$ cat src/rtl/clk_div_pkg.sv
// clk_div_pkg: shared defaults and the channel-index width helper for the
// clock divider bank.
package clk_div_pkg;

   localparam int DEFAULT_DIV = 100;
   localparam int DEF_NUM_CH  = 4;
   localparam int DEF_CNT_W   = 7;

   // A single-channel bank still gets a 1-bit channel select.
   function automatic int ch_idx_w(input int num_ch);
      return (num_ch > 1) ? $clog2(num_ch) : 1;
   endfunction

endpackage

$ cat src/rtl/clk_div_channel.sv
// clk_div_channel: one divider channel with shadow/active divisors and a
// glitch-free retarget. Optional CLKDIV_SYNC_RESTART_EN adds sync_restart.
module clk_div_channel
   import clk_div_pkg::*;
#(
   parameter int CNT_W       = DEF_CNT_W,
   parameter int DEFAULT_DIV = clk_div_pkg::DEFAULT_DIV
) (
   input  logic             clk,
   input  logic             reset,
   input  logic             en,
   input  logic             wr,
   input  logic [CNT_W-1:0] wr_div,
`ifdef CLKDIV_SYNC_RESTART_EN
   input  logic             sync_restart,
`endif
   output logic             scaled_clk,
   output logic             tick
);

   localparam logic [CNT_W-1:0] RST_DIV = CNT_W'(DEFAULT_DIV);

   logic [CNT_W-1:0] cnt;
   logic [CNT_W-1:0] shadow;
   logic [CNT_W-1:0] active;
   logic             term;
   logic             parked;

   // cnt never exceeds active, so equality is the terminal condition; a zero
   // divisor therefore terminates every cycle, which lets a parked channel
   // pick up a new shadow on the very next edge.
   assign term   = (cnt == active);
   assign parked = (active == '0);

   always_ff @(posedge clk or negedge reset) begin
      if (!reset) begin
         cnt        <= '0;
         shadow     <= RST_DIV;
         active     <= RST_DIV;
         scaled_clk <= 1'b0;
         tick       <= 1'b0;
      end else begin
         if (wr)
            shadow <= wr_div;
`ifdef CLKDIV_SYNC_RESTART_EN
         if (sync_restart) begin
            cnt        <= '0;
            active     <= shadow;
            scaled_clk <= 1'b0;
            tick       <= 1'b0;
         end else
`endif
         if (!en) begin
            tick   <= 1'b0;
            active <= shadow;
            // Keep the frozen count within a smaller newly loaded divisor.
            if (cnt > shadow)
               cnt <= shadow;
         end else if (term) begin
            cnt        <= '0;
            active     <= shadow;
            scaled_clk <= parked ? 1'b0 : ~scaled_clk;
            tick       <= ~parked;
         end else begin
            cnt  <= cnt + CNT_W'(1);
            tick <= 1'b0;
         end
      end
   end

endmodule

$ cat src/rtl/clock_divider_bank.sv
// clock_divider_bank: NUM_CH independent clock dividers sharing one divisor
// write port. Define CLKDIV_SYNC_RESTART_EN to add the sync_restart input.
module clock_divider_bank
   import clk_div_pkg::*;
#(
   parameter int  NUM_CH      = DEF_NUM_CH,
   parameter int  CNT_W       = DEF_CNT_W,
   parameter int  DEFAULT_DIV = clk_div_pkg::DEFAULT_DIV,
   localparam int CH_W        = ch_idx_w(NUM_CH)
) (
   input  logic              clk,
   input  logic              reset,
   input  logic [NUM_CH-1:0] ch_en,
   input  logic              wr_en,
   input  logic [CH_W-1:0]   wr_ch,
   input  logic [CNT_W-1:0]  wr_div,
`ifdef CLKDIV_SYNC_RESTART_EN
   input  logic              sync_restart,
`endif
   output logic [NUM_CH-1:0] scaled_clk,
   output logic [NUM_CH-1:0] tick
);

   logic [NUM_CH-1:0] wr_sel;

   for (genvar i = 0; i < NUM_CH; i++) begin : g_ch
      // Channel indices at or above NUM_CH match no channel and are dropped.
      assign wr_sel[i] = wr_en && (wr_ch == CH_W'(i));

      clk_div_channel #(
         .CNT_W       (CNT_W),
         .DEFAULT_DIV (DEFAULT_DIV)
      ) u_ch (
         .clk          (clk),
         .reset        (reset),
         .en           (ch_en[i]),
         .wr           (wr_sel[i]),
         .wr_div       (wr_div),
`ifdef CLKDIV_SYNC_RESTART_EN
         .sync_restart (sync_restart),
`endif
         .scaled_clk   (scaled_clk[i]),
         .tick         (tick[i])
      );
   end

endmodule

$ cat config.mk
export PLATFORM = ihp-sg13g2
export DESIGN_NAME = clock_divider_bank
export DESIGN_NICKNAME = d
export VERILOG_FILES = /design/src/rtl/clk_div_pkg.sv /design/src/rtl/clk_div_channel.sv /design/src/rtl/clock_divider_bank.sv
export SDC_FILE = /design/constraint.sdc
export NUM_CORES = 1
export LEC_CHECK = 0
export BUFFER_PORTS_ARGS = -buffer_cell sg13g2_buf_4
export CORE_MARGIN = 24
export CORE_UTILIZATION = 50
export CTS_BUF_LIST = sg13g2_buf_16
export CTS_CLUSTER_DIAMETER = 80
export DETAILED_ROUTE_END_ITERATION = 6
export GPL_TIMING_DRIVEN = 1
export HOLD_SLACK_MARGIN = 0.15
export PLACE_DENSITY_LB_ADDON = 0.25
export SLEW_MARGIN = 20
export SYNTH_ARGS = -nofsm -noshare
export SYNTH_HDL_FRONTEND = slang
export SYNTH_HIERARCHICAL = 1
export SYNTH_SLANG_ARGS = --single-unit
export TNS_END_PERCENT = 1
$ cat constraint.sdc
create_clock -name clk -period 2.8 [get_ports clk]
set_input_delay 0.42 -clock clk [delete_from_list [all_inputs] [get_ports clk]]
set_output_delay 0.42 -clock clk [all_outputs]
set_load 0.02 [all_outputs]
# Yosys cells after proc, flatten, opt, wreduce, memory -nomap -nowiden
# Cells that the tools add are included.
[word_totals]
register_bits = 92
input_bits = 16
out_inout_bits = 8
elab_cells = 96
[classes]
addsub = 4
n_lt_le_gt_ge = 4
n_eq_ne = 11
mux = 32
n_bitwise = 8
n_reduce_logical = 17
[op_table]
columns = ["cell", "count"]
rows = [
  ["two-way mux 7 bit", 20],
  ["adder 7 x 1 -> 7 bit, second input constant", 4],
  ["== test 7 bit", 4],
  ["> comparator 7 bit", 4],
  ["zero test 7 bit", 4],
  ["two-way mux 1 bit", 12],
  ["inequality test 2 x 1 -> 1 bit, second input constant", 4],
  ["NOT 1 bit", 8],
  ["AND reduction 2 bit", 4],
  ["nonzero test 2 bit", 4],
  ["== test 2 bit, second input constant", 2],
  ["logical AND 1 bit", 4],
  ["== test 2 x 1 -> 1 bit, second input constant", 1],
  ["zero test 2 bit", 1],
]

# Logic depth before layout (Yosys ltp)
# Gate-level depths: netlist of run 1.
[logic_depth]
ltp_word = 4
mapped_depth = 7
depth_no_buf = 5

# Modules after synthesis
# The synthesis of run 1 kept the hierarchy.
[modules_own_cells]
columns = ["mod", "n_inst", "cells_per_inst", "area_per_inst_um2", "seq_area_each_um2"]
rows = [
  ["clk_div_channel", 4, 140, 2411.1, 1126.7],
  ["clock_divider_bank", 1, 6, 61.7, 0.0],
]

# Worst setup path before layout of run 1
# OpenSTA, ideal clock, no wires.
[synth_path]
path_type = "input-to-reg"
startpoint = "input ch_en[0]"
endpoint = "register g_ch[0].u_ch.active[5]"
setup_time_ps = 122
arrival_time_ps = 910
required_ps = 2678
slack_ps = 1768
stages = 4
n_path_buf = 1
path_cell_list = "inv_1 -> a21oi_2 -> buf_4 -> mux2_1"
[synth_between]
elab_chain_cells = 1
word_cells_on_any_way = 2
cone_classes = "eq/ne (1); mux (1)"
[synth_rtl]
columns = ["item", "line", "source"]
rows = [
  ["from (decl)", "clock_divider_bank.sv:13", "input logic [NUM_CH-1:0] ch_en,"],
  ["inequality test 2 x 1 -> 1 bit (no line) or two-way mux 7 bit (tied branches)", "--", ""],
  ["to (signal assigned)", "clk_div_channel.sv:55", "active <= shadow;"],
  ["to (signal assigned)", "clk_div_channel.sv:61", "active <= shadow;"],
  ["to (decl)", "clk_div_channel.sv:25", "logic [CNT_W-1:0] active;"],
]
# Several ways; a longest one is shown, not always the timed one.
# A chain may end at the register's enable or synchronous reset.

# Worst setup path after layout of run 1
[layout_path]
startpoint = "register g_ch[0].u_ch.cnt[1]"
endpoint = "register g_ch[0].u_ch.cnt[2]"
[layout_between]
elab_chain_cells = 3
word_cells_on_any_way = 6
cone_classes = "add/sub (1); order compare (1); eq/ne (1); mux (2); reduce/logical (1)"
[layout_rtl]
columns = ["item", "line", "source"]
rows = [
  ["from (decl)", "clk_div_channel.sv:23", "logic [CNT_W-1:0] cnt;"],
  ["from (signal assigned)", "clk_div_channel.sv:58", "cnt <= shadow;"],
  ["from (signal assigned)", "clk_div_channel.sv:65", "cnt <= cnt + CNT_W'(1);"],
  ["adder 7 x 1 -> 7 bit or == test 7 bit (tied branches)", "clk_div_channel.sv:65, clk_div_channel.sv:32", ""],
  ["two-way mux 7 bit", "clk_div_channel.sv:59", "end else if (term) begin"],
  ["two-way mux 7 bit", "clk_div_channel.sv:53", "if (!en) begin"],
]
# Several ways; a longest one is shown, not always the timed one.

==> metrics.yaml, run 1 <==
floorplan:
  taps: 0
  num_rows: 36
  die_x_um: 187
  io_pins: 24
  start_util_pct: 51.2
  die_y_um: 187
  die-area_mm2: 0.0351
  core_area_mm2: 0.0189
setup_path:
  crit_arrival_ns: 1.48
  critPathMaxFanout: 8
  critPathMaxStageDelay_ns: 0.31
  crit_slowest_cell: "a221oi_1"
  start_kind: "flop"
  reg2reg_to: "g_ch[0].u_ch/cnt[2]"
  critPathBufInv: 1
  cp_cell_sequence: "nand2b_2 -> a21oi_2 -> a221oi_1 -> buf_1 -> a21o_1 -> nand3_1"
  worstSetupStartpoint: "g_ch[0].u_ch/cnt[1]"
  r2r-start: "g_ch[0].u_ch/cnt[1]"
  cp-endpoint: "g_ch[0].u_ch/cnt[2]"
  r2r.worst_path.cells: 6
  cp.depth: 6
  setup.worst_path.end_class: "flop"
  path_delay_family: "compound AO/OA/AOI/OAI gates"
  regToRegSetupSlack_ns: 1.41
  cp.required_ns: 2.89
  worst-setup-path-type: "reg -> reg"
power_and_ir_drop:
  irDropWorstVdd_mv: 14.3
  power.density_mw_per_mm2: 462
  p_leak_uw: 0.590
sta:
  tightestPinTransition_ns: 0.369
  tns_ns: 0
  skew_ns: 0.0108
  finalCritPeriodShare_pct: 49.7
  setup_viol: 0
  fin_ws_ns: 1.41
  slew_viol_final: 0
  maxSlewHeadroom_pct: 85.3
  fmax_mhz: 718
  fanout_violations: 1
  hold_viol: 0
  period_needed_ns: 1.39
  rsz0062_at_grt: "no"
global_route:
  grt.overflow.total: 0
  grt_max_degree: 17
  grt_pass1_vias: 4208
  grt_use_total_pct: 6.40
  grt_pass1_wl_um: 27100
  antenna_found_initial: 0
final_layout:
  drive_gt1_share_pct: 10.1
  n_fill_cell: 996
  areaGrowthSynthToFinish_pct: 9.14
  finalNetCount: 630
  n_antenna_cell: 0
  multiInputGateArea_mm2: 0.00456
  seq_area_mm2: 0.00451
clock_network:
  holdBufCountCts: 0
  cts_root_buffer: "buf_16"
  clock_sinks: 92
  clk_latency_ns: 0.22
  cts_setup_buffers: 0
  cts_buffers: 17
  htreeDepth: 4
  path_clk_slew_ns: 0.02
  cts_tree: "done"
  clock_path_buffers: 2
  ctsResizeCount: 0
drt:
  drtIter0Drc: 287
  via_count: 4192
  avgViaCountPerCell: 6.81
  drt-metal2-wl_um: 8670
  routed_wl_um: 16500
  ant_nets: 0
  drc: 0
  dr.pass1.iters: 4
  wl_metal4_um: 560
  route.detailed.wl_per_inst_um: 26.8
  wl_metal3_um: 7260
yosys:
  synthSimpleGateAreaFrac_pct: 20.7
  synth_xor_area_share_pct: 7.78
  yosys_warnings: 7
  synth_comb_area_leader: "simple AND/OR/NAND/NOR gates"
  muxShareOfSynthArea_pct: 5.23
  syn-num-nets: 582
  synthFlopType: "dfrbpq_1"
  syn_avg_cell_area_um2: 17.2
  synth_compound_area_share_pct: 13.3
  syn_inst: 566
  synth_area_mm2: 0.00971
  ys_ff_latch: 92
  ys_types: 31
  seq_area_frac_synth_pct: 46.4
place:
  gp_congestion: 0.466
  io_buffers: 23
  place_ws_ns: 1.43
  dp_hpwl_um: 12300
hold_path:
  hold_class: "reg -> reg"
run_status:
  status: "complete, but fails checks"
  violations: "fanout limit"
flow_run:
  maxCapViolCount: 0
-- how the worst min path moves through the flow --
stage	startpoint	to	slack, ns	cells past startpoint
final	g_ch[0].u_ch/active[0]	g_ch[0].u_ch/active[0]	0.30	2
after global routing	g_ch[0].u_ch/active[6]	g_ch[0].u_ch/active[6]	0.32	2
after CTS	g_ch[1].u_ch/active[6]	g_ch[1].u_ch/active[6]	0.31	2
after detailed placement	g_ch[1].u_ch/active[6]	g_ch[1].u_ch/active[6]	0.30	2
after global placement	g_ch[2].u_ch/active[0]	g_ch[2].u_ch/active[0]	0.30	2
after floorplan	g_ch[0].u_ch/active[0]	g_ch[0].u_ch/active[0]	0.28	2
-- layout make-up --
class | count | area share, %
repair buffers | 57 | 5.48
clock buffers | 17 | 7.28
multi-input cells | 418 | 43.1
inverters | 28 | 1.44
flip-flops and latches | 92 | 42.5
clock inverters | 4 | 0.206
-- sequential cells by signal (all words and copies together) (netlist names) --
signal                cells
g_ch.u_ch/active         28
g_ch.u_ch/cnt            28
g_ch.u_ch/tick            4
g_ch.u_ch/scaled_clk      4
g_ch.u_ch/shadow         28
-- per-stage QoR --
step	std cells	total power [uW]	hold slack, ns	cell area, um2	utilization, %
floorplan	566	3490	0.280	9710	-
global placement	595	3570	0.298	9800	51.7
detailed placement	595	3620	0.301	9800	51.7
CTS	616	4910	0.308	10600	55.9
global route	616	5120	0.317	10600	55.9
finish	616	4900	0.304	10600	55.9
-- placed cells by master, fill, tap and decap left out --
| cell type | instances |
|---|---|
| nor3_1 | 4 |
| xor2_1 | 24 |
| mux2_1 | 28 |
| nand4_1 | 16 |
| nor2b_2 | 2 |
| nand2b_2 | 4 |
| or3_1 | 4 |
| a21oi_2 | 8 |
| a21oi_1 | 12 |
| buf_4 | 23 |
| nor4_1 | 4 |
| buf_1 | 34 |
| a221oi_1 | 12 |
| and2_1 | 9 |
| o21ai_1 | 36 |
| a21o_1 | 24 |
| buf_16 | 17 |
| nor3_2 | 4 |
| nor2_1 | 45 |
| and3_1 | 5 |
| a22oi_1 | 24 |
| nor2b_1 | 12 |
| dfrbpq_1 | 92 |
| nand2b_1 | 8 |
| inv_1 | 32 |
| xnor2_1 | 28 |
| nor4_2 | 4 |
| nand3_1 | 44 |
| nand2_1 | 57 |
-- worst min-delay path: cells and delay by family (launching register included) --
family           cells  cell delay, ns
AND/OR/NAND/NOR      1            0.04
flip-flops           1            0.19
AO/OA/AOI/OAI        1            0.04
-- power by group --
| part | total (uW) | switching (uW) | internal, uW |
|---|---|---|---|
| clock | 1280 | 396 | 879 |
| sequential | 2560 | 332 | 2220 |
| combinational | 1070 | 548 | 518 |
-- cells in the mapped netlist, types with 5 or more instances --
cell type	number	area share [%]
nand3_1	44	4.1
mux2_1	28	5.2
a21oi_1	12	1.1
dfrbpq_1	92	46
buf_1	8	0.60
and2_1	9	0.84
a22oi_1	24	2.7
nor2b_1	12	1.1
a21o_1	24	3.1
nand4_1	16	1.8
a221oi_1	12	1.8
nor2_1	45	3.4
o21ai_1	36	3.4
inv_1	28	1.6
and3_1	5	0.65
a21oi_2	8	1.2
xor2_1	24	3.6
nand2_1	57	4.3
nand2b_1	8	0.75
buf_4	8	1.2
xnor2_1	28	4.2
-- cell families after synthesis --
logic type      Yosys count
xor+xnor                 52
buf+inv                  56
simple gates            222
flops                    92
mux                      28
compound gates          116
-- per-layer routing --
layer / global-route usage [%] / share of wire (%)
Metal2: 16.3 / 53
Metal3: 10.0 / 44
Metal4: 0 / 3.4
Metal5: 0 / 0.097
(Power assumes the default switching activity.)
==> run 2: changes to the inputs <==
- clock period: 2.8 -> 1.3 ns (I/O delays scaled with it)
==> metrics.yaml, run 2 (synthesis gave the netlist of run 1 again) <==
power_and_ir_drop:
  power.density_mw_per_mm2: 986  # +110%
  irDropWorstVdd_mv: 8.26  # -42%
  p_leak_uw: 0.579  # -1.9%
hold_path:
  hp-start: "wr_div[0]"
  holdPathStages: 3  # +1
  hold_class: "in -> reg"
  min_to: "g_ch[2].u_ch/shadow[0]"
clock_network:
  cts_root_buffer: "buf_16"
  path_clk_slew_ns: 0.03  # about the same
  cts_buffers: 17  # unchanged
  cts_setup_buffers: 0  # unchanged
  clock_path_buffers: 2  # unchanged
  clock_sinks: 92  # unchanged
  htreeDepth: 4  # unchanged
  cts_tree: "done"
  clk_latency_ns: 0.21  # about the same
flow_run:
  maxCapViolCount: 0  # unchanged
place:
  dp_hpwl_um: 12600  # +2.2%
  place_ws_ns: 0.103  # -1.32 ns
  gp_congestion: 0.471  # +1.2%
  io_buffers: 23  # unchanged
  dpl.cell_count: 613  # +3.0%
  dpl_cell_area_mm2: 0.00997  # +1.7%
sta:
  fanout_violations: 1  # unchanged
  slew_viol_final: 0  # unchanged
  fin_hold_ws_ns: 0.171  # -0.133 ns
  maxSlewHeadroom_pct: 88.3  # +3.0 points
  period_needed_ns: 1.20  # -0.197 ns
  rsz0062_at_grt: "yes"
  tns_ns: 0  # unchanged
  fmax_mhz: 836  # +16%
  setup_viol: 0  # unchanged
  fin_ws_ns: 0.104  # -1.30 ns
  skew_ns: 0.00540  # -0.00544 ns
  finalCritPeriodShare_pct: 92.0  # +42 points
  tightestPinTransition_ns: 0.295  # -0.0747 ns
  hold_viol: 0  # unchanged
floorplan:
  core_area_mm2: 0.0189  # unchanged
  io_pins: 24  # unchanged
  start_util_pct: 51.2  # unchanged
  die-area_mm2: 0.0351  # unchanged
  taps: 0  # unchanged
  die_y_um: 187  # unchanged
  die_x_um: 187  # unchanged
  num_rows: 36  # unchanged
drt:
  ant_nets: 0  # unchanged
  drc: 0  # unchanged
  route.detailed.wl_per_inst_um: 26.2  # -2.1%
  dr.pass1.iters: 4  # unchanged
  routed_wl_um: 16700  # +1.3%
  drtIter0Drc: 252  # -12%
  via_count: 4236  # +1.0%
  avgViaCountPerCell: 6.65  # -2.3%
global_route:
  grt_use_total_pct: 6.49  # +0.085 points
  grt.overflow.total: 0  # unchanged
  antenna_found_initial: 0  # unchanged
  grt_pass1_wl_um: 27400  # +0.99%
  grt_pass1_vias: 4334  # +3.0%
  grt_max_degree: 17  # unchanged
final_layout:
  postLayoutCellArea_mm2: 0.0108  # +2.1%
  n_antenna_cell: 0  # unchanged
  areaGrowthSynthToFinish_pct: 11.5
  finalNetCount: 651  # +3.3%
  final_cell_mix: "dfrbpq_1, nand2_1, nor2_1, buf_1, nand3_1"
  drive_gt1_share_pct: 11.1  # +1.1 points
  instances_no_fill: 637  # +3.4%
  final_common_cell: "dfrbpq_1"
  top_regs: "g_ch.u_ch/active (28), g_ch.u_ch/cnt (28), g_ch.u_ch/shadow (28)"
run_status:
  violations: "fanout limit"
  status: "complete, but fails checks"
setup_path:
  start_kind: "flop"
  worst-setup-path-type: "reg -> reg"
  crit_arrival_ns: 1.28  # -0.20 ns
  cp.required_ns: 1.38  # -1.51 ns
  critPathMaxFanout: 8  # unchanged
  worstSetupStartpoint: "g_ch[2].u_ch/cnt[5]"
  setup.worst_path.end_class: "flop"
  r2r-start: "g_ch[2].u_ch/cnt[5]"
  regToRegSetupSlack_ns: 0.10  # -1.30 ns
  reg2reg_to: "g_ch[2].u_ch/cnt[1]"
  r2r.worst_path.cells: 6  # unchanged
run 2: how the worst max path moves through the flow:
| stage | end |
|---|---|
| after global placement | g_ch[0].u_ch/cnt[4] |
| after CTS | g_ch[2].u_ch/cnt[1] |
| after floorplan | g_ch[0].u_ch/cnt[3] |
| final | g_ch[2].u_ch/cnt[1] |
| after detailed placement | g_ch[2].u_ch/cnt[3] |
| after global routing | g_ch[1].u_ch/cnt[5] |
run 2: worst max-delay path, stage by stage (launching register included):
cell      delay, ns
dfrbpq_1       0.22
xnor2_1        0.13
nor4_2         0.19
a21oi_2        0.18
buf_2          0.15
a22oi_1        0.09
nand3_1        0.10
run 2: area by class of cell:
type / count / area [um2]
Fill cell: 1010 / 8120
Multi-Input combinational cell: 418 / 4560
Sequential cell: 92 / 4510
Timing Repair Buffer: 78 / 802
Clock buffer: 17 / 771
Inverter: 28 / 152
Clock inverter: 4 / 21.8
run 2: metal layers:
layer	vias to the layer above	track usage, %	wire [um]
Metal1	2195	-	-
Metal2	1937	16.5	8740
Metal3	104	10.1	7350
Metal4	0	0.0249	628
Metal5	-	0	0
run 2: where the power goes:
group / internal [uW] / switching [uW] / total, uW
Clock: 1890 / 854 / 2750
Sequential: 4790 / 650 / 5440
Combinational: 1220 / 1250 / 2480
run 2: metrics by stage:
| stage | utilization [%] | total power [uW] |
|---|---|---|
| 4_1_cts | 57.1 | 10700 |
| 5_1_grt | 57.1 | 11200 |
| 2_1_floorplan | - | 7520 |
| 3_3_place_gp | 52.6 | 7800 |
| 3_5_place_dp | 52.6 | 7890 |
| 6_report | 57.1 | 10700 |
run 2: timing repair:
item / CTS / global route
hold endpoints to repair: 10 / 0
gates resized for setup: 0 / 4
setup endpoints to repair: 0 / 11
hold buffers: 3 / 0
==> run 3: changes to the inputs <==
- clock period: 1.3 -> 1.4 ns (I/O delays scaled with it)
==> metrics.yaml, run 3 (synthesis gave the netlist of run 1 again) <==
run_status:
  status: "complete, but fails checks"
  violations: "fanout limit"
final_layout:
  final_cell_mix: "dfrbpq_1, nand2_1, nor2_1"
  top_regs: "g_ch.u_ch/active (28), g_ch.u_ch/cnt (28), g_ch.u_ch/shadow (28)"
  final_common_cell: "dfrbpq_1"
  drive_gt1_share_pct: 11.5  # +0.32 points
  areaGrowthSynthToFinish_pct: 10.5
  n_fill_cell: 1009  # -0.099%
  finalNetCount: 642  # -1.4%
  n_antenna_cell: 0  # unchanged
sta:
  period_needed_ns: 1.29  # +0.0910 ns
  finalCritPeriodShare_pct: 91.9  # about the same
  tns_ns: 0  # unchanged
  slew_viol_final: 0  # unchanged
  tightestPinTransition_ns: 0.359  # +0.0642 ns
  maxSlewHeadroom_pct: 85.7  # -2.6 points
  fmax_mhz: 777  # -7.1%
  rsz0062_at_grt: "no"
  setup_viol: 0  # unchanged
  fin_hold_ws_ns: 0.167  # -0.00373 ns
  hold_viol: 0  # unchanged
  skew_ns: 0.00617  # +0.000775 ns
  fanout_violations: 1  # unchanged
clock_network:
  cts_buffers: 17  # unchanged
  htreeDepth: 4  # unchanged
  path_clk_slew_ns: 0.02  # about the same
  clock_path_buffers: 2  # unchanged
  clock_sinks: 92  # unchanged
  cts_root_buffer: "buf_16"
  clk_latency_ns: 0.21  # about the same
  cts_tree: "done"
hold_path:
  hold_class: "in -> reg"
  holdPathStages: 2  # -1
setup_path:
  path_common_cell: "a221oi_1"
  r2r.worst_path.cells: 6  # unchanged
  crit_arrival_ns: 1.37  # +0.09 ns
  worst-setup-path-type: "reg -> reg"
  cp.required_ns: 1.48  # +0.10 ns
  path_delay_family: "compound AO/OA/AOI/OAI gates"
  cp_cell_sequence: "nor2b_1 -> a221oi_1 -> a221oi_1 -> buf_1 -> a21o_1 -> nand3_1"
  cp.depth: 6  # unchanged
  setup.worst_path.end_class: "flop"
  start_kind: "flop"
  crit_slowest_cell: "a221oi_1"
  critPathMaxStageDelay_ns: 0.27  # +0.05 ns
  critPathMaxFanout: 8  # unchanged
  critPathBufInv: 1  # unchanged
drt:
  via_count: 4180  # -1.3%
  drc: 0  # unchanged
  route.detailed.wl_per_inst_um: 26.3  # +0.15%
  avgViaCountPerCell: 6.66  # about the same
  dr.pass1.iters: 4  # unchanged
  routed_wl_um: 16500  # -1.3%
  ant_nets: 0  # unchanged
  drtIter0Drc: 234  # -7.1%
floorplan:
  die_x_um: 187  # unchanged
  io_pins: 24  # unchanged
  start_util_pct: 51.2  # unchanged
  die-area_mm2: 0.0351  # unchanged
  num_rows: 36  # unchanged
  core_area_mm2: 0.0189  # unchanged
  taps: 0  # unchanged
  die_y_um: 187  # unchanged
global_route:
  grt_max_degree: 17  # unchanged
  grt_use_total_pct: 6.38  # -0.11 points
  grt_pass1_wl_um: 27100  # -0.98%
  grt_pass1_vias: 4199  # -3.1%
  grt.overflow.total: 0  # unchanged
  antenna_found_initial: 0  # unchanged
place:
  io_buffers: 23  # unchanged
  dp_hpwl_um: 12400  # -1.6%
  gp_congestion: 0.469  # -0.38%
flow_run:
  maxCapViolCount: 0  # unchanged
power_and_ir_drop:
  p_leak_uw: 0.582  # +0.37%
  power.density_mw_per_mm2: 917  # -7.0%
  irDropWorstVdd_mv: 11.9  # +44%
==> run 3: cell types whose count changed in the layout (fill, tap and decap cells not counted) <==
cell / previous run / this run
buf_1: 45 / 36
dfrbpq_2: 2 / 1
buf_4: 23 / 24
buf_8: 2 / 1
dfrbpq_1: 90 / 91
buf_2: 5 / 7
dlygate4sd3_1: 3 / 1
==> run 3: final timing paths <==
check                                       start                      to  slack (ns)
max                           g_ch[2].u_ch/cnt[3]     g_ch[2].u_ch/cnt[4]        0.11
min                                     wr_div[2]  g_ch[3].u_ch/shadow[2]        0.17
max reg2reg                   g_ch[2].u_ch/cnt[3]     g_ch[2].u_ch/cnt[4]        0.11
min reg2reg                g_ch[2].u_ch/active[0]  g_ch[2].u_ch/active[0]        0.31
max in group asynchronous                   reset  g_ch[2].u_ch/shadow[4]        0.74
min in group asynchronous                   reset  g_ch[3].u_ch/active[6]        0.34
==> run 3: layout make-up <==
type	count	area (um2)	area share (%)
Clock inverter	4	21.8	0.203
Multi-Input combinational cell	418	4560	42.5
Clock buffer	17	771	7.19
Inverter	28	152	1.42
Sequential cell	92	4510	42.0
Timing Repair Buffer	69	713	6.65
==> run 3: layer usage <==
layer   vias up  GRT usage, %  routed length, um  part of all wire (%)
Metal1     2174             -                  -                     -
Metal5        -             0                  0                     0
Metal2     1930          16.1               8610                    52
Metal4        0             0                424                   2.6
Metal3       76          10.1               7470                    45
==> run 3: report_power, final <==
group / switching [uW] / internal [uW] / total, uW
clock network: 779 / 1760 / 2540
registers: 637 / 4450 / 5090
logic: 1120 / 1100 / 2210
==> run 3: timing repair <==
action / 4_1_cts / 5_1_grt
endpoints found under the setup margin: 0 / 5
hold endpoints to repair: 1 / 0
hold buffers: 1 / 0
setup buffers: 0 / 1
resized for setup: 0 / 1
==> run 3: per-stage QoR <==
| step | utilization (%) | cell area, um2 | setup slack (ns) | instances | power [uW] |
|---|---|---|---|---|---|
| 6_report | 56.6 | 10700 | 0.113 | 628 | 9840 |
| 5_1_grt | 56.6 | 10700 | 0.000935 | 628 | 10300 |
| 4_1_cts | 56.6 | 10700 | 0.0650 | 627 | 9860 |
| 3_5_place_dp | 52.3 | 9910 | 0.0706 | 605 | 7290 |
| 3_3_place_gp | 52.3 | 9910 | 0.154 | 605 | 7190 |
| 2_1_floorplan | - | 9710 | 0.369 | 566 | 6980 |
